### src/rtl/exe_stage_unit.sv
// Execute stage: ID/EX register, ALU, NZCV status register, branch target, EX/MEM register.
// Latency: a bundle sampled into ID/EX at edge k appears on ex_* after edge k+1.
// Backpressure: stall holds ID/EX, EX/MEM and status; flush bubbles ID/EX even while stalled.
//
// Ports:
//   clk, rst              rising-edge clock, synchronous active-high reset
//   stall, flush          pipeline hold / bubble insert
//   id_*                  decoded instruction bundle from the ID stage
//   status                {N,Z,C,V}
//   branch_taken/addr     branch resolution from the instruction held in ID/EX
//   ex_*                  registered EX/MEM bundle towards the memory stage
// Optional feature (macro EXE_PERF_CNT_EN): perf_instr_cnt / perf_stall_cnt counters.

module exe_stage_unit #(
    parameter int WIDTH  = 32,
    parameter int REG_AW = 4
) (
    input  logic              clk,
    input  logic              rst,
    input  logic              stall,
    input  logic              flush,
    input  logic              id_valid,
    input  logic [WIDTH-1:0]  id_pc,
    input  logic [3:0]        id_exe_cmd,
    input  logic              id_mem_read_en,
    input  logic              id_mem_write_en,
    input  logic              id_wb_en,
    input  logic              id_B,
    input  logic              id_S,
    input  logic [WIDTH-1:0]  id_val_rn,
    input  logic [WIDTH-1:0]  id_val2,
    input  logic [WIDTH-1:0]  id_val_rm,
    input  logic [REG_AW-1:0] id_dest,
    input  logic [23:0]       id_imm24,
    output logic [3:0]        status,
    output logic              branch_taken,
    output logic [WIDTH-1:0]  branch_addr,
    output logic              ex_valid,
    output logic              ex_wb_en,
    output logic              ex_mem_read_en,
    output logic              ex_mem_write_en,
    output logic [WIDTH-1:0]  ex_alu_res,
    output logic [WIDTH-1:0]  ex_val_rm,
    output logic [REG_AW-1:0] ex_dest
`ifdef EXE_PERF_CNT_EN
    ,
    output logic [31:0]       perf_instr_cnt,
    output logic [31:0]       perf_stall_cnt
`endif
);

    localparam logic [3:0] CMD_MOV = 4'b0001;
    localparam logic [3:0] CMD_MVN = 4'b1001;
    localparam logic [3:0] CMD_ADD = 4'b0010;
    localparam logic [3:0] CMD_ADC = 4'b0011;
    localparam logic [3:0] CMD_SUB = 4'b0100;
    localparam logic [3:0] CMD_SBC = 4'b0101;
    localparam logic [3:0] CMD_AND = 4'b0110;
    localparam logic [3:0] CMD_ORR = 4'b0111;
    localparam logic [3:0] CMD_EOR = 4'b1000;

    typedef struct packed {
        logic              valid;
        logic [WIDTH-1:0]  pc;
        logic [3:0]        cmd;
        logic              mem_read;
        logic              mem_write;
        logic              wb;
        logic              b;
        logic              s;
        logic [WIDTH-1:0]  val_rn;
        logic [WIDTH-1:0]  val2;
        logic [WIDTH-1:0]  val_rm;
        logic [REG_AW-1:0] dest;
        logic [23:0]       imm24;
    } idex_t;

    typedef struct packed {
        logic              valid;
        logic              wb;
        logic              mem_read;
        logic              mem_write;
        logic [WIDTH-1:0]  alu_res;
        logic [WIDTH-1:0]  val_rm;
        logic [REG_AW-1:0] dest;
    } exmem_t;

    idex_t      idex_q, idex_d;
    exmem_t     ex_q, ex_d;
    logic [3:0] status_q, status_d;

    // ---------------- ID/EX register: flush beats stall ----------------
    always_comb begin
        idex_d = idex_q;
        if (flush) begin
            idex_d = '0;
        end else if (!stall) begin
            idex_d.valid     = id_valid;
            idex_d.pc        = id_pc;
            idex_d.cmd       = id_exe_cmd;
            idex_d.mem_read  = id_mem_read_en;
            idex_d.mem_write = id_mem_write_en;
            idex_d.wb        = id_wb_en;
            idex_d.b         = id_B;
            idex_d.s         = id_S;
            idex_d.val_rn    = id_val_rn;
            idex_d.val2      = id_val2;
            idex_d.val_rm    = id_val_rm;
            idex_d.dest      = id_dest;
            idex_d.imm24     = id_imm24;
        end
    end

    always_ff @(posedge clk) begin
        if (rst) begin
            idex_q <= '0;
        end else begin
            idex_q <= idex_d;
        end
    end

    // ---------------- ALU ----------------
    logic [WIDTH-1:0] alu_res;
    logic [WIDTH-1:0] opb;
    logic             cin;
    logic [WIDTH:0]   sum;
    logic             alu_c, alu_v;
    logic             arith, cmd_ok;

    // Subtraction runs through the same adder as a + ~b + carry-in, so the
    // adder carry-out is directly the ARM "no borrow" C flag.
    always_comb begin
        alu_res = '0;
        opb     = idex_q.val2;
        cin     = 1'b0;
        sum     = '0;
        alu_c   = status_q[1];
        alu_v   = status_q[0];
        arith   = 1'b0;
        cmd_ok  = 1'b1;
        unique case (idex_q.cmd)
            CMD_MOV: alu_res = idex_q.val2;
            CMD_MVN: alu_res = ~idex_q.val2;
            CMD_ADD: arith = 1'b1;
            CMD_ADC: begin arith = 1'b1; cin = status_q[1]; end
            CMD_SUB: begin arith = 1'b1; opb = ~idex_q.val2; cin = 1'b1; end
            CMD_SBC: begin arith = 1'b1; opb = ~idex_q.val2; cin = status_q[1]; end
            CMD_AND: alu_res = idex_q.val_rn & idex_q.val2;
            CMD_ORR: alu_res = idex_q.val_rn | idex_q.val2;
            CMD_EOR: alu_res = idex_q.val_rn ^ idex_q.val2;
            default: cmd_ok = 1'b0;
        endcase
        if (arith) begin
            sum     = {1'b0, idex_q.val_rn} + {1'b0, opb} + {{WIDTH{1'b0}}, cin};
            alu_res = sum[WIDTH-1:0];
            alu_c   = sum[WIDTH];
            alu_v   = (idex_q.val_rn[WIDTH-1] == opb[WIDTH-1]) &&
                      (sum[WIDTH-1] != idex_q.val_rn[WIDTH-1]);
        end
    end

    // ---------------- Status register ----------------
    logic status_we;
    assign status_we = idex_q.valid && idex_q.s && !idex_q.b && !idex_q.mem_read &&
                       !idex_q.mem_write && !stall && cmd_ok;

    always_comb begin
        status_d = status_q;
        if (status_we) begin
            status_d = {alu_res[WIDTH-1], (alu_res == '0), alu_c, alu_v};
        end
    end

    always_ff @(posedge clk) begin
        if (rst) begin
            status_q <= 4'b0000;
        end else begin
            status_q <= status_d;
        end
    end

    // ---------------- Branch resolution ----------------
    logic [WIDTH-1:0] imm_sext;
    assign imm_sext     = {{(WIDTH-24){idex_q.imm24[23]}}, idex_q.imm24};
    assign branch_taken = idex_q.valid && idex_q.b;
    assign branch_addr  = idex_q.pc + (imm_sext << 2);

    // ---------------- EX/MEM register ----------------
    // Branches never write back or touch memory, whatever the decoder sent.
    always_comb begin
        ex_d = '0;
        if (idex_q.valid) begin
            ex_d.valid     = 1'b1;
            ex_d.wb        = idex_q.wb && !idex_q.b;
            ex_d.mem_read  = idex_q.mem_read && !idex_q.b;
            ex_d.mem_write = idex_q.mem_write && !idex_q.b;
            ex_d.alu_res   = alu_res;
            ex_d.val_rm    = idex_q.val_rm;
            ex_d.dest      = idex_q.dest;
        end
    end

    always_ff @(posedge clk) begin
        if (rst) begin
            ex_q <= '0;
        end else if (!stall) begin
            ex_q <= ex_d;
        end
    end

    assign status          = status_q;
    assign ex_valid        = ex_q.valid;
    assign ex_wb_en        = ex_q.wb;
    assign ex_mem_read_en  = ex_q.mem_read;
    assign ex_mem_write_en = ex_q.mem_write;
    assign ex_alu_res      = ex_q.alu_res;
    assign ex_val_rm       = ex_q.val_rm;
    assign ex_dest         = ex_q.dest;

`ifdef EXE_PERF_CNT_EN
    logic [31:0] perf_instr_cnt_q, perf_stall_cnt_q;

    always_ff @(posedge clk) begin
        if (rst) begin
            perf_instr_cnt_q <= '0;
            perf_stall_cnt_q <= '0;
        end else begin
            if (!stall && idex_q.valid) begin
                perf_instr_cnt_q <= perf_instr_cnt_q + 32'd1;
            end
            if (stall) begin
                perf_stall_cnt_q <= perf_stall_cnt_q + 32'd1;
            end
        end
    end

    assign perf_instr_cnt = perf_instr_cnt_q;
    assign perf_stall_cnt = perf_stall_cnt_q;
`endif

endmodule

### config.mk
export PLATFORM = ihp-sg13g2
export DESIGN_NAME = exe_stage_unit
export DESIGN_NICKNAME = d
export VERILOG_FILES = /design/src/rtl/exe_stage_unit.sv
export SDC_FILE = /design/constraint.sdc
export NUM_CORES = 1
export LEC_CHECK = 0
export ABC_AREA = 1
export ABC_CLOCK_PERIOD_IN_PS = 9040
export BUFFER_PORTS_ARGS = -buffer_cell sg13g2_buf_2
export CORE_MARGIN = 25
export CORE_UTILIZATION = 34
export CTS_CLUSTER_SIZE = 7
export DETAILED_ROUTE_END_ITERATION = 8
export GPL_TIMING_DRIVEN = 0
export HOLD_SLACK_MARGIN = 0.1
export PLACE_DENSITY = 0.63
export SETUP_SLACK_MARGIN = 0.2
export SYNTH_ARGS = -nofsm -noshare
export SYNTH_HDL_FRONTEND = slang
export SYNTH_SLANG_ARGS = --single-unit
### constraint.sdc
create_clock -name clk -period 9.04 [get_ports clk]
set_input_delay 1.808 -clock clk [delete_from_list [all_inputs] [get_ports clk]]
set_output_delay 1.808 -clock clk [all_outputs]
set_load 0.02 [all_outputs]
### ihp-sg13g2_excerpts/config.mk
# From ihp-sg13g2/config.mk (excerpt)
# The design's config.mk overrides what is set with ?=.
export DONT_USE_CELLS += \
sg13g2_lgcp_1 \
sg13g2_sighold \
sg13g2_slgcp_1 \
sg13g2_dfrbp_2
export MIN_ROUTING_LAYER    ?= Metal2
export MAX_ROUTING_LAYER    ?= Metal5
### ihp-sg13g2_excerpts/tech.lef
# From ihp-sg13g2/lef/sg13g2_tech.lef (excerpt)
LAYER Metal2
  TYPE ROUTING ;
  DIRECTION VERTICAL ;
  PITCH 0.48 ;
  WIDTH 0.20 ;
END Metal2
LAYER Metal3
  TYPE ROUTING ;
  DIRECTION HORIZONTAL ;
  PITCH 0.42 ;
  WIDTH 0.20 ;
END Metal3
LAYER Metal4
  TYPE ROUTING ;
  DIRECTION VERTICAL ;
  PITCH 0.48 ;
  WIDTH 0.20 ;
END Metal4
LAYER Metal5
  TYPE ROUTING ;
  DIRECTION HORIZONTAL ;
  PITCH 0.42 ;
  WIDTH 0.20 ;
END Metal5
# From ihp-sg13g2/lef/sg13g2_stdcell.lef (excerpt)
SITE CoreSite
  CLASS CORE ;
  SIZE 0.48 BY 3.78 ;
END CoreSite
### ihp-sg13g2_excerpts/setRC.tcl
# From ihp-sg13g2/setRC.tcl (excerpt)
# kohm/um and pF/um, for estimates until the routed wires are extracted.
set_layer_rc -layer Metal2 -resistance 2.53519E-03 -capacitance 1.69121E-04
set_layer_rc -layer Metal3 -resistance 1.54329E-03 -capacitance 1.82832E-04
set_layer_rc -layer Metal4 -resistance 6.31424E-04 -capacitance 1.66454E-04
set_layer_rc -layer Metal5 -resistance 6.84051E-04 -capacitance 8.57431E-05
set_wire_rc -signal -resistance 2.07259E-03 -capacitance 1.73072E-04
set_wire_rc -clock -resistance 2.48603E-03 -capacitance 1.44812E-04
### ihp-sg13g2_excerpts/cells.lib
/* Parts of the Liberty data used for synthesis and timing (excerpt, values as in the source).
   Cells: for some kinds of gate, the type with the most total area after synthesis. Some cells of
   the worst setup path after layout are included. Delay tables are given for some arcs of that
   path. Further tables are examples, with their first few index points only. Everything else is
   left out. */
/* ihp-sg13g2/lib/sg13g2_stdcell_typ_1p20V_25C.lib */
library (sg13g2_stdcell_typ_1p20V_25C) {
  delay_model : table_lookup;
  capacitive_load_unit (1,pf);
  leakage_power_unit : "1pW";
  time_unit : "1ns";
  voltage_unit : "1V";
  nom_temperature : 25;
  nom_voltage : 1.2;
  operating_conditions (sg13g2_stdcell_typ_1p20V_25C) {
    process : 1;
    temperature : 25;
    voltage : 1.2;
  }
  power_lut_template (POWER_7x7ds1) {
    variable_1 : input_transition_time;
    variable_2 : total_output_net_capacitance;
  }
  lu_table_template (TIMING_DELAY_7x7ds1) {
    variable_1 : input_net_transition;
    variable_2 : total_output_net_capacitance;
  }
  power_lut_template (passive_POWER_7x1ds1) {
    variable_1 : input_transition_time;
  }
  cell (sg13g2_a21oi_1) {
    area : 9.072;
    cell_leakage_power : 114.477;
    pin (Y) {
      direction : "output";
      function : "!((A1*A2)+B1)";
      internal_power () {
        related_pin : "B1";
        rise_power (POWER_7x7ds1) {
          index_1 ("0.0186, 0.0966");
          index_2 ("0.001, 0.0234");
          values ( \
            "0.00220478, 0.00264468", \
            "0.00214634, 0.00240001" \
          );
        }
      }
    }
    pin (A1) {
      direction : "input";
      capacitance : 0.00301392;
    }
    pin (A2) {
      direction : "input";
      capacitance : 0.00304949;
    }
    pin (B1) {
      direction : "input";
      capacitance : 0.00287829;
    }
  }
  cell (sg13g2_dfrbpq_1) {
    area : 48.9888;
    cell_leakage_power : 510.516;
    pin (Q) {
      direction : "output";
      function : "IQ";
    }
    pin (CLK) {
      direction : "input";
      capacitance : 0.00276968;
      internal_power () {
        rise_power (passive_POWER_7x1ds1) {
          index_1 ("0.0186, 0.0966");
          values ( \
            "0.0110468, 0.0106605" \
          );
        }
      }
    }
    pin (D) {
      direction : "input";
      capacitance : 0.00141962;
    }
    pin (RESET_B) {
      direction : "input";
      capacitance : 0.00508666;
    }
    ff (IQ,IQN) {
      clear : "RESET_B'";
      clocked_on : "CLK";
      next_state : "D";
    }
  }
  cell (sg13g2_inv_1) {
    area : 5.4432;
    cell_leakage_power : 63.0032;
    pin (Y) {
      direction : "output";
      function : "!(A)";
    }
    pin (A) {
      direction : "input";
      capacitance : 0.00286745;
    }
  }
  cell (sg13g2_nand2_1) {
    area : 7.2576;
    cell_leakage_power : 81.2456;
    pin (Y) {
      direction : "output";
      function : "!(A*B)";
      timing () {
        related_pin : "A";
        timing_sense : negative_unate;
        timing_type : combinational;
        cell_fall (TIMING_DELAY_7x7ds1) {
          index_1 ("0.0186, 0.0966, 0.174, 0.3294, 0.6408, 1.263, 2.5074");
          index_2 ("0.001, 0.0234, 0.039, 0.0648, 0.108, 0.18, 0.3");
          values ( \
            "0.0301493, 0.124142, 0.187883, 0.29313, 0.469409, 0.762919, 1.25192", \
            "0.0529312, 0.165599, 0.230177, 0.335584, 0.511926, 0.805905, 1.2946", \
            "0.0657727, 0.201198, 0.27019, 0.377409, 0.55381, 0.84744, 1.33675", \
            "0.083334, 0.257155, 0.338092, 0.455491, 0.636576, 0.930417, 1.41947", \
            "0.108238, 0.339725, 0.442995, 0.58445, 0.789091, 1.09727, 1.58804", \
            "0.142924, 0.458353, 0.594399, 0.778627, 1.03151, 1.38982, 1.91688", \
            "0.191579, 0.617376, 0.80621, 1.05328, 1.38733, 1.84044, 2.47157" \
          );
        }
      }
    }
    pin (A) {
      direction : "input";
      capacitance : 0.00288593;
    }
    pin (B) {
      direction : "input";
      capacitance : 0.00297812;
    }
  }
  cell (sg13g2_o21ai_1) {
    area : 9.072;
    cell_leakage_power : 126.64;
    pin (Y) {
      direction : "output";
      function : "!((A1+A2)*B1)";
      timing () {
        related_pin : "A1";
        timing_sense : negative_unate;
        timing_type : combinational;
        cell_rise (TIMING_DELAY_7x7ds1) {
          index_1 ("0.0186, 0.0966, 0.174, 0.3294, 0.6408, 1.263, 2.5074");
          index_2 ("0.001, 0.0234, 0.039, 0.0648, 0.108, 0.18, 0.3");
          values ( \
            "0.0668415, 0.223627, 0.330984, 0.508018, 0.804765, 1.29807, 2.12143", \
            "0.0953483, 0.256032, 0.363672, 0.540956, 0.837477, 1.33134, 2.15476", \
            "0.113884, 0.283765, 0.391799, 0.569293, 0.86581, 1.36012, 2.18272", \
            "0.14018, 0.334521, 0.447091, 0.626565, 0.923634, 1.41808, 2.24234", \
            "0.177062, 0.419033, 0.545726, 0.737104, 1.04045, 1.5361, 2.35958", \
            "0.230108, 0.545586, 0.69841, 0.92049, 1.25197, 1.76604, 2.59242", \
            "0.311662, 0.729801, 0.929623, 1.20332, 1.59581, 2.17108, 3.04503" \
          );
        }
      }
    }
    pin (A1) {
      direction : "input";
      capacitance : 0.00337155;
    }
    pin (A2) {
      direction : "input";
      capacitance : 0.0033406;
    }
    pin (B1) {
      direction : "input";
      capacitance : 0.00320963;
    }
  }
}
; ---- Yosys cells after proc, flatten, opt, wreduce, memory -nomap -nowiden
; Cells that the tools add are included.
[op_classes]
addsub = 3
n_eq_ne = 11
mux = 7
bitwise_logic = 4
n_reduce_logical = 22
[op_table]
columns = op, count
row1 = 32-bit case mux with 5 select lines, 1
row2 = 72-bit two-way mux, 1
row3 = 32-bit two-way mux, 2
row4 = 32-bit by 32-bit adder with 33-bit output, 1
row5 = 33-bit by 1-bit adder with 33-bit output, 1
row6 = 32-bit adder, 1
row7 = 32-bit bitwise AND, 1
row8 = 32-bit logical NOT, 1
row9 = 32-bit NOT, 1
row10 = 32-bit OR, 1
row11 = 32-bit XOR, 1
row12 = "4-bit by 3-bit == test with 1-bit output, second input constant", 4
row13 = 1-bit logical AND, 11
row14 = 9-bit OR reduction, 1
row15 = "4-bit by 2-bit == test with 1-bit output, second input constant", 2
row16 = "4-bit == test, second input constant", 2
row17 = 2-bit OR reduction, 3
row18 = "4-bit by 1-bit == test with 1-bit output, second input constant", 1
row19 = 1-bit logical NOT, 4
row20 = 4-bit OR reduction, 1
row21 = 1-bit two-way mux, 2
row22 = 1-bit case mux with 2 select lines, 1
row23 = 2-bit AND reduction, 1
row24 = 1-bit == test, 1
row25 = 1-bit inequality test, 1
[word_totals]
reg_bits = 242
in_bits = 170
out_inout_bits = 109
wordCells = 69

; ---- Depth between registers and ports, before layout
[depth]
word_depth = 7
depth_mapped = 39
ltp_nobuf = 39

; ---- Worst setup path before layout
; OpenSTA, ideal clock, no wires.
[synth_path]
path_type = register -> output
from = register idex_q[136] (netlist bit)
to = output branch_addr[30]
arrival_time_ns = 2.467
t_required_ns = 7.232
setup_slack_ns = 4.765
path_stages_with_launch = 33
path_buffers = 1
path_cell_list = dfrbpq_1 buf_4 nor2_1 o21ai_1 nand2_2 nand2_1 nand2_2 nand3_1 nand3_1 nand3_1 nand3_1 nand3_1 nand3_1 nand2_2 nand2_2 nand3_1 nand3_1 nand2_1 o21ai_1 o21ai_1 nand3b_1 nand2b_1 nand3_1 nand2b_2 nand3_1 nand2_1 nand3_1 nand2_2 nand3_1 nand2_2 nand2_1 nand2_2 xor2_1
[synth_via]
elab_chain_cells = 1
[synth_lines]
columns = element, line_no
row1 = "start, declared", 88  ; idex_t idex_q, idex_d;
row2 = "start signal, assigned", 118  ; idex_q <= idex_d;
row3 = 32-bit adder, 186  ; assign branch_addr = idex_q.pc + (imm_sext << 2);
row4 = "end, declared", 37  ; output logic [WIDTH-1:0] branch_addr,
; No other way between the ends.

; ---- Worst setup path after layout
[layout_path]
from = register idex_q[0] (netlist bit)
to = output branch_addr[30]
; Same word-level chain as after synthesis.

; ---- The excerpt's cells in the synthesized netlist
[synth_cells_by_type]
columns = lib_cell, count, total_area_um2
row1 = dfrbpq_1, 242, 11855.3
row2 = a21oi_1, 259, 2349.6
row3 = o21ai_1, 235, 2131.9
row4 = nand2_1, 213, 1545.9
row5 = inv_1, 250, 1360.8
row6 = types not in the excerpt (30), 737, 7059.0
row7 = total, 1936, 26302.5

; ---- Worst setup path after layout, arc by arc
; With extracted wires. A load is pins plus wire; the timer also models wire resistance, so a delay can differ from the table's value at that load.
[layout_path_start]
path_type = register -> output
launch_clock_arrival_ns = 0.2694
[layout_path_arcs]
columns = lib_cell, pins, edges, wire_delay_in_ns, input_transition_ns, load_cap_pF, cell_delay_ns
row1 = dfrbpq_1, CLK -> Q, rise -> rise, 0.0000, 0.0238, 0.0216, 0.2186
row2 = nand2_2, B -> Y, rise -> fall, 0.0002, 0.0947, 0.0142, 0.0891
row3 = o21ai_1, A1 -> Y, fall -> rise, 0.0002, 0.0615, 0.0123, 0.1626
row4 = nand2_2, A -> Y, rise -> fall, 0.0001, 0.1521, 0.0037, 0.0653
row5 = nand2_1, A -> Y, fall -> rise, 0.0000, 0.0463, 0.0180, 0.0845
row6 = nand2_2, A -> Y, rise -> fall, 0.0002, 0.0864, 0.0040, 0.0538
row7 = nand3_1, A -> Y, fall -> rise, 0.0000, 0.0376, 0.0092, 0.0564
row8 = nand3_1, A -> Y, rise -> fall, 0.0001, 0.0620, 0.0101, 0.1158
row9 = nand3_1, A -> Y, fall -> rise, 0.0001, 0.1079, 0.0074, 0.0756
row10 = nand3_1, A -> Y, rise -> fall, 0.0001, 0.0580, 0.0040, 0.0760
row11 = nand3_1, A -> Y, fall -> rise, 0.0000, 0.0661, 0.0071, 0.0605
row12 = nand3_1, A -> Y, rise -> fall, 0.0000, 0.0542, 0.0068, 0.0924
row13 = [9 not listed], -, -, -, -, -, -
row14 = nand3_1, A -> Y, rise -> fall, 0.0001, 0.0568, 0.0100, 0.1137
row15 = nand2b_2, B -> Y, fall -> rise, 0.0001, 0.1068, 0.0090, 0.0562
row16 = nand3_1, A -> Y, rise -> fall, 0.0001, 0.0436, 0.0080, 0.0957
row17 = nand2_1, A -> Y, fall -> rise, 0.0001, 0.0955, 0.0095, 0.0757
row18 = nand3_1, A -> Y, rise -> fall, 0.0001, 0.0601, 0.0112, 0.1221
row19 = nand2_2, A -> Y, fall -> rise, 0.0001, 0.1208, 0.0104, 0.0618
row20 = nand3_1, A -> Y, rise -> fall, 0.0002, 0.0482, 0.0069, 0.0904
row21 = nand2_2, A -> Y, fall -> rise, 0.0001, 0.0816, 0.0104, 0.0530
row22 = nand2_1, A -> Y, rise -> fall, 0.0001, 0.0434, 0.0078, 0.0678
row23 = nand2_2, A -> Y, fall -> rise, 0.0001, 0.0584, 0.0078, 0.0415
row24 = xor2_1, B -> X, rise -> rise, 0.0001, 0.0365, 0.0159, 0.1679
row25 = buf_2, A -> X, rise -> rise, 0.0004, 0.1590, 0.0272, 0.1541
[layout_path_end]
arrival_time_ns = 3.3438
t_required_ns = 7.2320
setup_slack_ns = 3.8882

==> flow_metrics.tcl <==
set metrics [dict create \
    hold_depth 2 \
    slew_headroom_pct 85.5 \
    pwr-share-comb_pct 8.6 \
    synth_flop_cell "dfrbpq_1" \
    syn_area_per_cell_um2 13.6 \
    yosys-top-cells-area "dfrbpq_1, a21oi_1, o21ai_1, nand2_1, inv_1" \
    tightest_slew_ps 363 \
    ctsResizeCount 0 \
    grt.total_usage_pct 9.31 \
    drt_wl_total_mm 77.9 \
    ctsRootBufferMaster "buf_16" \
    die_w_um 328 \
    fin_area_mm2 0.0335 \
    hp-class "reg2reg" \
    worst_path_max_delay_cell "dfrbpq_1" \
    postSynthCellCount 1936 \
    final_common_cell "buf_2" \
    crit_path_start_kind "flip-flop" \
    max_freq_mhz 194 \
    critical_path_peak_fanout 3 \
    via_per_inst 5.60 \
    antenna_found_initial 0 \
    synth_top_area_share_pct 45.1 \
    layout.nets 2767 \
    cp-end-kind "primary output" \
    num_tap_cells 0 \
    drc 0 \
    power_switching_w 0.000550 \
    drt-initial-drc-count 899 \
    max_cap_violations 0 \
    p_leak_nw 2850 \
    drtPass1Iterations 5 \
    period_share_pct 57.0 \
    initial_core_util_pct 34.4 \
    grt_remaining_overflow 0 \
    die_area_mm2 0.108 \
    worstSetupPathType "reg2out" \
    postCtsSetupBuffers 0 \
    netSwitchingFraction_pct 18.8 \
    place_area_mm2 0.0313 \
    yosysWarnings 1 \
    hold_start "ex_alu_res[20]$_SDFFE_PP0N_" \
    grt_pass1_wl_mm 113 \
    r2r_start "idex_q[131]$_SDFFE_PP0N_" \
    clock_power_share_pct 40.1 \
    die_y_um 328 \
    cp.arrival_ps 3340 \
    synthDistinctLibCells 35 \
    path_common_cell "nand3_1" \
    reg2regPathDepth 34 \
    cpPeakStageDelay_ps 220 \
    drv_slew 0 \
    dp_hpwl_mm 64.5 \
    required_ps 7230 \
    hold_buffers 0 \
    vdd_drop_max_mv 2.53 \
    drive_above_1_share_pct 16.3 \
    post-route-min-period_ps 5150 \
    status "finished, final reports clean" \
    area_delta_synth_final_pct 27.4 \
    place_ws_ps 4210 \
    finalWeightedCongestion 0.574 \
    cts_tree "done" \
    syn_area_mm2 0.0263 \
    cts_buffers 44 \
    antenna_left 0 \
    coreArea_mm2 0.0766 \
    synth-seq-cells 242 \
    clk_latency_ps 270 \
    intPower_w 0.00237 \
    port-buffer-count 276 \
    clk_pin_slew_worst_paths_ps 20 \
    reg2reg_to "status[2]$_SDFFE_PP0P_" \
    r2r_slack_ps 4970 \
    min_to "ex_alu_res[20]$_SDFFE_PP0N_" \
    grt_pass1_vias 14900 \
    grt_start_max_net_pins 9 \
    drv_fanout 0 \
    rsz0062_at_grt "no" \
    cts_sinks 242 \
    io_pins 279 \
    n_antenna_cell 0 \
    yosysTopAreaCell "dfrbpq_1" \
    p_seq_share_pct 51.3 \
    hold_violations 0 \
    setup_slack_ps 3890 \
    via_count 14600 \
    htree_levels 3 \
    power_density_mw_per_mm2 87.2 \
    fin_skew_ps 8.73 \
    final_cell_mix "buf_2, a21oi_1, inv_1" \
    avgRoutedWirePerCell_um 30.0 \
    ys_seq_area_share_pct 45.1 \
    clockBufferDepth 3 \
    rows 73 \
    setup_viol 0 \
    setup_tns_ps 0 \
]
[state kept, by name, summed over array words and instances (netlist names)]
signal           flops
status               4
ex_dest              4
ex_alu_res          32
ex_wb_en             1
ex_mem_write_en      1
ex_valid             1
idex_q             166
ex_mem_read_en       1
ex_val_rm           32
[worst max path at each step]
stage | from | slack (ps) | cells after the start | endpoint
finish | idex_q[0]$_SDFFE_PP0N_ | 3890 | 32 | branch_addr[30]
floorplan | idex_q[136]$_SDFFE_PP0N_ | 4760 | 32 | branch_addr[30]
detailed placement | idex_q[0]$_SDFFE_PP0N_ | 4210 | 32 | branch_addr[30]
CTS | idex_q[0]$_SDFFE_PP0N_ | 3870 | 32 | branch_addr[30]
global placement | idex_q[0]$_SDFFE_PP0N_ | 4260 | 32 | branch_addr[30]
global route | idex_q[0]$_SDFFE_PP0N_ | 3470 | 34 | branch_addr[31]
[layer usage]
metal   global-route usage [%]  vias to the layer above  part of all wire, %  routed length, um
Metal2                    22.3                     6577                   51              39800
Metal3                    15.3                      361                   45              35300
Metal5                       0                        -                0.030                 23
Metal4                   0.350                        3                  3.5               2760
Metal1                       -                     7621                    -                  -
[cells by family after synthesis]
logic type | after synthesis | synth area share [%]
simple gates | 658 | 20.8
compound gates | 574 | 20.4
buf+inv | 390 | 9.73
flops | 242 | 45.1
xor+xnor | 71 | 3.92
other cells | 1 | 0.0276
[synth_stat cells, types with 8 or more instances]
library cell	count
a21oi_1	259
inv_1	250
dfrbpq_1	242
o21ai_1	235
nand2_1	213
nor2_1	172
buf_1	115
a22oi_1	71
nand3_1	71
nand2_2	54
nor3_1	51
xnor2_1	47
nor2b_1	26
nand2b_1	25
xor2_1	24
and2_1	11
inv_2	8
[power groups by stage]
stage	clock network [W]	registers (W)	logic, W
2_1_floorplan	0	0.00151	0.000148
6_report	0.00117	0.00150	0.000251
4_1_cts	0.00118	0.00150	0.000249
5_1_grt	0.00122	0.00150	0.000280
3_3_place_gp	0	0.00151	0.000232
3_5_place_dp	0	0.00151	0.000248
[critical path: cells and delay by family (launching register included)]
kind / cells / cell delay (ps)
AOI/OAI and AO/OA: 3 / 410
DFF: 1 / 220
buffers and inverters: 1 / 150
and+or+nand+nor: 27 / 2140
xor gates and xnor gates: 1 / 170
[layout make-up]
| cell class | count | area (um^2) |
|---|---|---|
| Buffer | 131 | 1100 |
| Clock buffer | 50 | 2250 |
| Fill cell | 4801 | 43000 |
| Inverter | 259 | 1450 |
| Multi-Input combinational cell | 1303 | 11900 |
| Sequential cell | 242 | 11900 |
| Tie cell | 242 | 1760 |
| Timing Repair Buffer | 374 | 3220 |
[per-stage QoR]
stage                     power [W]  utilization, %  std cells  hold slack, ps
after CTS                   0.00293            43.8       2601             305
after global placement      0.00174            39.9       2453             294
after global routing        0.00301            43.8       2601             317
after detailed placement    0.00176            40.8       2551             296
final                       0.00292            43.8       2601             303
after floorplan             0.00166               -       2177             284
(Power assumes the default switching activity.)
